$ cat config.mk
export PLATFORM = asap7
export DESIGN_NAME = mul_div_unit
export DESIGN_NICKNAME = d
export VERILOG_FILES = /design/src/rtl/mul_div_unit_pkg.sv /design/src/rtl/mul_div_unit_div_core.sv /design/src/rtl/mul_div_unit.sv
export SDC_FILE = /design/constraint.sdc
export NUM_CORES = 2
export LEC_CHECK = 0
export BUFFER_PORTS_ARGS = -buffer_cell BUFx2_ASAP7_75t_R
export CAP_MARGIN = 20
export CORE_ASPECT_RATIO = 0.75
export CORE_MARGIN = 2.5
export CORE_UTILIZATION = 55
export CORNER = TC
export CTS_CLUSTER_SIZE = 16
export DETAILED_ROUTE_END_ITERATION = 10
export PLACE_DENSITY = 0.76
export SETUP_SLACK_MARGIN = 40.0
export SLEW_MARGIN = 0
export SYNTH_ARGS = -nofsm -noshare
export SYNTH_HDL_FRONTEND = slang
export SYNTH_SLANG_ARGS = --single-unit
$ cat constraint.sdc
# times in ps, capacitances in fF
create_clock -name clk -period 2990 [get_ports clk]
set_clock_uncertainty 15 [all_clocks]
set_input_delay 149.5 -clock clk [delete_from_list [all_inputs] [get_ports clk]]
set_output_delay 149.5 -clock clk [all_outputs]
set_load 0.5 [all_outputs]
$ cat src/rtl/mul_div_unit_pkg.sv
// Shared types for the RV32M multiply/divide unit.
//   XlenDef      : operand/result width (only 32 supported)
//   BasicData    : XLEN-wide data word
//   MulDivOp     : M-extension operation, funct3 encoding
//   MulDivState  : iteration FSM states
//   helpers      : op classification and two's-complement negate
package mul_div_unit_pkg;

  localparam int XlenDef = 32;

  typedef logic [XlenDef-1:0] BasicData;

  typedef enum logic [2:0] {
    OP_MUL    = 3'd0,
    OP_MULH   = 3'd1,
    OP_MULHSU = 3'd2,
    OP_MULHU  = 3'd3,
    OP_DIV    = 3'd4,
    OP_DIVU   = 3'd5,
    OP_REM    = 3'd6,
    OP_REMU   = 3'd7
  } MulDivOp;

  typedef enum logic [2:0] {
    ST_IDLE = 3'd0,
    ST_MUL  = 3'd1,
    ST_DIV  = 3'd2,
    ST_FIX  = 3'd3,
    ST_DONE = 3'd4
  } MulDivState;

  // Divide ops all have bit 2 set in the funct3 encoding.
  function automatic logic isDivOp(input MulDivOp o);
    return o[2];
  endfunction

  function automatic logic isSignedDiv(input MulDivOp o);
    return (o == OP_DIV) || (o == OP_REM);
  endfunction

  // REM/REMU return the remainder; DIV/DIVU the quotient.
  function automatic logic isRemOp(input MulDivOp o);
    return o[2] && o[1];
  endfunction

  function automatic BasicData negate(input BasicData v);
    return (~v) + BasicData'(1);
  endfunction

endpackage

$ cat src/rtl/mul_div_unit_div_core.sv
// Restoring radix-2 divider datapath for unsigned magnitudes.
//   clk, rstN          : clock, async active-low reset
//   load               : capture dividend/divisor, clear remainder and counter
//   step               : perform one iteration (one quotient bit)
//   dividend, divisor  : unsigned operands sampled on load
//   done               : high during the 32nd step
//   quotient, remainder: current shift-register contents
module div_core
  import mul_div_unit_pkg::*;
(
  input  logic     clk,
  input  logic     rstN,
  input  logic     load,
  input  logic     step,
  input  BasicData dividend,
  input  BasicData divisor,
  output logic     done,
  output BasicData quotient,
  output BasicData remainder
);

  BasicData   remReg;
  BasicData   quoReg;
  BasicData   divisorReg;
  logic [4:0] countReg;

  logic [XlenDef:0] shifted;
  logic [XlenDef:0] diff;

  // Remainder stays below the divisor, so the trial difference never
  // exceeds 32 bits when non-negative; bit 32 is therefore a clean borrow.
  always_comb begin
    shifted = {remReg, quoReg[XlenDef-1]};
    diff    = shifted - {1'b0, divisorReg};
  end

  assign done      = step && (countReg == 5'd31);
  assign quotient  = quoReg;
  assign remainder = remReg;

  always_ff @(posedge clk or negedge rstN) begin
    if (!rstN) begin
      remReg     <= '0;
      quoReg     <= '0;
      divisorReg <= '0;
      countReg   <= '0;
    end else if (load) begin
      remReg     <= '0;
      quoReg     <= dividend;
      divisorReg <= divisor;
      countReg   <= '0;
    end else if (step) begin
      if (diff[XlenDef]) begin
        remReg <= shifted[XlenDef-1:0];
        quoReg <= {quoReg[XlenDef-2:0], 1'b0};
      end else begin
        remReg <= diff[XlenDef-1:0];
        quoReg <= {quoReg[XlenDef-2:0], 1'b1};
      end
      countReg <= countReg + 5'd1;
    end
  end

endmodule

$ cat src/rtl/mul_div_unit.sv
// Iterative RV32M multiply/divide unit (Execute stage).
//   clk, rstN   : clock, async active-low reset
//   start       : M-extension op present in Execute (level, held while stalled)
//   op          : MulDivOp (funct3 encoding)
//   rs1, rs2    : bypassed operands
//   clear       : synchronous abort (branch-miss flush)
//   busy        : structure hazard back to the controller (combinational)
//   resultValid : result valid this cycle
//   result      : registered result
module mul_div_unit
  import mul_div_unit_pkg::*;
#(
  parameter int XLEN = 32
) (
  input  logic            clk,
  input  logic            rstN,
  input  logic            start,
  input  logic [2:0]      op,
  input  logic [XLEN-1:0] rs1,
  input  logic [XLEN-1:0] rs2,
  input  logic            clear,
  output logic            busy,
  output logic            resultValid,
  output logic [XLEN-1:0] result
);

  MulDivState stateReg;
  MulDivOp    opReg;
  BasicData   rs1Reg, rs2Reg, resultReg;
  logic       negQuoReg, negRemReg;

  MulDivOp  opIn;
  logic     accept, divZero, divOvf, special, signedIn;
  BasicData specialResult, rs1Mag, rs2Mag;
  logic     divLoad, divStep, divDone;
  BasicData quotient, remainder;

  assign opIn   = MulDivOp'(op);
  assign accept = (stateReg == ST_IDLE) && start && !clear;

  // Divide-by-zero and signed overflow are resolved at acceptance and
  // skip the iteration entirely.
  always_comb begin
    signedIn = isSignedDiv(opIn);
    divZero  = (rs2 == '0);
    divOvf   = signedIn && (rs1 == 32'h8000_0000) && (rs2 == 32'hFFFF_FFFF);
    special  = divZero || divOvf;
    if (isRemOp(opIn))
      specialResult = divZero ? rs1 : '0;
    else
      specialResult = divZero ? 32'hFFFF_FFFF : 32'h8000_0000;
    rs1Mag = (signedIn && rs1[XLEN-1]) ? negate(rs1) : rs1;
    rs2Mag = (signedIn && rs2[XLEN-1]) ? negate(rs2) : rs2;
  end

  assign divLoad = accept && isDivOp(opIn) && !special;
  assign divStep = (stateReg == ST_DIV) && !clear;

  div_core uDivCore (
    .clk       (clk),
    .rstN      (rstN),
    .load      (divLoad),
    .step      (divStep),
    .dividend  (rs1Mag),
    .divisor   (rs2Mag),
    .done      (divDone),
    .quotient  (quotient),
    .remainder (remainder)
  );

  // 33x33 signed multiply; the extension bit selects signed/unsigned
  // interpretation of each operand. Only the low 64 product bits matter.
  logic        mulSignA, mulSignB;
  logic [63:0] product;
  BasicData    mulResult;

  always_comb begin
    mulSignA  = (opReg == OP_MUL) || (opReg == OP_MULH) || (opReg == OP_MULHSU);
    mulSignB  = (opReg == OP_MUL) || (opReg == OP_MULH);
    product   = $signed({mulSignA && rs1Reg[XLEN-1], rs1Reg}) *
                $signed({mulSignB && rs2Reg[XLEN-1], rs2Reg});
    mulResult = (opReg == OP_MUL) ? product[31:0] : product[63:32];
  end

  BasicData fixResult;
  always_comb begin
    if (isRemOp(opReg))
      fixResult = negRemReg ? negate(remainder) : remainder;
    else
      fixResult = negQuoReg ? negate(quotient) : quotient;
  end

  always_ff @(posedge clk or negedge rstN) begin
    if (!rstN) begin
      stateReg  <= ST_IDLE;
      opReg     <= OP_MUL;
      rs1Reg    <= '0;
      rs2Reg    <= '0;
      resultReg <= '0;
      negQuoReg <= 1'b0;
      negRemReg <= 1'b0;
    end else if (clear) begin
      stateReg <= ST_IDLE;
    end else begin
      case (stateReg)
        ST_IDLE: begin
          if (start) begin
            opReg     <= opIn;
            rs1Reg    <= rs1;
            rs2Reg    <= rs2;
            negQuoReg <= signedIn && (rs1[XLEN-1] ^ rs2[XLEN-1]);
            negRemReg <= signedIn && rs1[XLEN-1];
            if (!isDivOp(opIn)) begin
              stateReg <= ST_MUL;
            end else if (special) begin
              resultReg <= specialResult;
              stateReg  <= ST_DONE;
            end else begin
              stateReg <= ST_DIV;
            end
          end
        end
        ST_MUL: begin
          resultReg <= mulResult;
          stateReg  <= ST_DONE;
        end
        ST_DIV: begin
          if (divDone) stateReg <= ST_FIX;
        end
        ST_FIX: begin
          resultReg <= fixResult;
          stateReg  <= ST_DONE;
        end
        // DONE always returns to IDLE: a held start is the same instruction.
        default: stateReg <= ST_IDLE;
      endcase
    end
  end

  // Gated by rstN so a held start cannot raise the hazard during reset.
  assign busy = rstN && ((stateReg == ST_MUL) || (stateReg == ST_DIV) ||
                         (stateReg == ST_FIX) || accept);
  assign resultValid = (stateReg == ST_DONE) && !clear;
  assign result      = resultReg;

endmodule

==> impl_metrics.toml <==
[clock_tree]
postCtsHoldBufs = 0
clk_pin_slew_ps = 17
cts_htree_levels = 1
post_cts_resized = 0
clock-root-buffer = "BUFx16f"
numCtsBuffers = 16
cts_tree = "done"
insertion_delay_ps = 78
clkSinkCount = 205
postCtsSetupBuffers = 0
clockBufferDepth = 3

[floorplanning]
core_area_mm2 = 0.00137
io_pins = 105
initial_core_util_pct = 55.8
die_x_um = 48.0
num_rows = 118
die_h_um = 37.3
dieArea_mm2 = 0.00179

[sta]
fin_crit_sh_pct = 47.4
worstMarginPinSlew_ps = 358
setup_ws_ps = 1573
final.setup.tns_ps = 0
min_period_ps = 1417
hold_viol = 0
setup_viol = 0
rsz0062_at_grt = "no"
timing.final.max_slew_violations = 59
relSlewSlack_pct = -11.7
fmax_mhz = 706

[logic_synthesis]
synth_seq_area_share_pct = 10.2
ys.flop_type = "DFFASRHQNx1"
synthDistinctLibCells = 42
yosysTopAreaCell = "FAx1"
synth_top_area_share_pct = 27.4
synth.most_common_cell = "INVx1"
synthArstFlopShare_pct = 100
synth_warnings = 1
ys_ff_latch = 205
synth_area_leaders = "FAx1 (27%), NOR2x1 (13%), INVx1 (11%), DFFASRHQNx1 (10%), XNOR2x2 (7.2%)"
netlist_instances = 6975
mappedNetlistArea_um2 = 764
synth_top_cells_by_count = "INVx1 (1,945), NOR2x1 (1,103), FAx1 (1,025)"
synth_area_per_cell_um2 = 0.109

[worst_setup_path]
cp_max_fo = 21
crit_start = "rs1Reg[3]"
cp_slowest_cell = "DFFASRHQNx1"
r2r-start = "rs1Reg[3]"
crit_required_ps = 3032
path_class = "reg2reg"
path_common_cell = "FAx1"
startpoint_type = "flip-flop"
slowest_delay_ps = 134
endpoint_kind = "flip-flop"
regToRegSetupSlack_ps = 1573
reg2reg_depth = 37
rr_endpoint = "result[28]"
critPathArrivalTime_ps = 1460

[routing]
drc = 0
drtIter0Drc = 1862
num_vias = 56116
vias_per_cell = 7.71
first_pass_iters = 5
ant_nets = 0
routed_wl_mm = 19.6
wire_per_inst_um = 2.69

[finish]
num_antenna_cells = 0
fill_cells = 6926
layout-drive-gt1-share_pct = 21.4
finalNonFillerCells = 7281
nets = 8081
area_growth_pct = 1.51

[run_status]
status = "finished with violations"
violations = "max-slew violations"

[worst_hold_path]
min_to = "uDivCore.quotient[15]"
min_from = "uDivCore.quotient[15]"
hold-path-cell-count = 1
hold_path.class = "reg2reg"

[global_route]
grt-ovfl-total = 0
gr-usage-all-layers_pct = 13.0
grt_pass1_vias = 51575
grt_max_degree = 122
grt_pass1_wl_mm = 29.7

[place]
dp.cells = 7263
port_buffers = 104
place.gp.congestion = 0.639
dp_hpwl_mm = 15.4
dp_slack_ps = 1584

[run]
drv_cap = 0
[cells by family after synthesis]
family	after synthesis	synth area share (%)
compound gates	806	11.7
xor+xnor	552	11.6
fa+ha+maj	1126	29.1
buf+inv	2349	15.0
flops	205	10.2
other cells	1	0.00573
simple gates	1936	22.4
[cell usage in the layout (no fill, tap or decap), types with 4 or more instances in the layout]
master          n
OR3x1         142
OA22x2         43
AND3x1        152
AO21x1        245
AOI22x1         6
XNOR2x2       343
NOR3x1          4
DFFASRHQNx1   205
BUFx3          73
MAJx2         101
BUFx2         103
AND2x2        136
OR2x2         143
XOR2x2        209
OR4x1          20
AO32x1         42
AOI211x1        9
AND4x1         20
OA21x2        224
INVx1        1945
FAx1         1025
BUFx6f         14
OAI21x1        82
BUFx24         14
OAI22x1         4
OR5x1           9
AOI21x1        17
OA31x2          8
AND5x1          9
NAND2x1       196
AO221x1        21
OA222x2         4
AO22x1         24
OA211x2        60
TIEHIx1       205
NOR2x1       1103
AO31x2          7
[stage by stage]
| step | hold WS (ps) | util (%) | cell area [um^2] |
|---|---|---|---|
| 6_report | 50.0 | 56.6 | 775 |
| 5_1_grt | 51.0 | 56.6 | 775 |
| 4_1_cts | 47.1 | 56.6 | 775 |
| 3_5_place_dp | 47.3 | 56.1 | 768 |
| 3_3_place_gp | 48.3 | 56.1 | 768 |
| 2_1_floorplan | 40.2 | - | 772 |
[sequential cells by signal, indices dropped and copies added, names as in the netlist]
| register | count |
|---|---|
| result | 32 |
| rs1Reg | 32 |
| rs2Reg | 32 |
| uDivCore.divisorReg | 32 |
| uDivCore.quotient | 32 |
| uDivCore.remainder | 32 |
| uDivCore.countReg | 5 |
| opReg | 3 |
| stateReg | 3 |
| negQuoReg | 1 |
| negRemReg | 1 |
[worst max-delay path by stage]
stage / cells past startpoint / endpoint / slack (ps)
after CTS: 30 / result[30] / 1578
after detailed placement: 30 / result[28] / 1584
after global placement: 30 / result[28] / 1599
final: 37 / result[28] / 1573
after global routing: 30 / result[30] / 1522
after floorplan: 40 / result[28] / 1669
[layout make-up]
class | instances | area [um^2] | share of cell area (%)
clock buffer | 18 | 7.29 | 0.941
inverter | 1946 | 85.1 | 11.0
multi-input combinational | 4420 | 571 | 73.7
sequential | 205 | 77.7 | 10.0
tap | 296 | 8.63 | 1.11
tie | 205 | 8.97 | 1.16
timing repair buffer | 191 | 16.1 | 2.07
[routing by layer]
layer | part of all wire (%) | wire (um) | vias to the layer above | global-route usage (%)
M1 | - | - | 18025 | -
M2 | 30 | 5920 | 31637 | 31.1
M3 | 45 | 8750 | 5938 | 24.1
M4 | 22 | 4320 | 472 | 6.74
M5 | 2.8 | 551 | 44 | 2.04
M6 | 0.33 | 64 | 0 | 0.208
M7 | 0 | 0 | - | 0
[critical path, delay by kind of cell, from the launching register on]
| kind | cells | cell delay (ps) |
|---|---|---|
| compound gates | 17 | 448 |
| fa+ha+maj | 7 | 350 |
| simple gates | 5 | 179 |
| flops | 1 | 134 |
| buf+inv | 4 | 129 |
| xor+xnor | 4 | 127 |
Power is left out: the tool's default activity adds up to more than one toggle a clock period on the data nets, which glitch-free logic cannot reach.
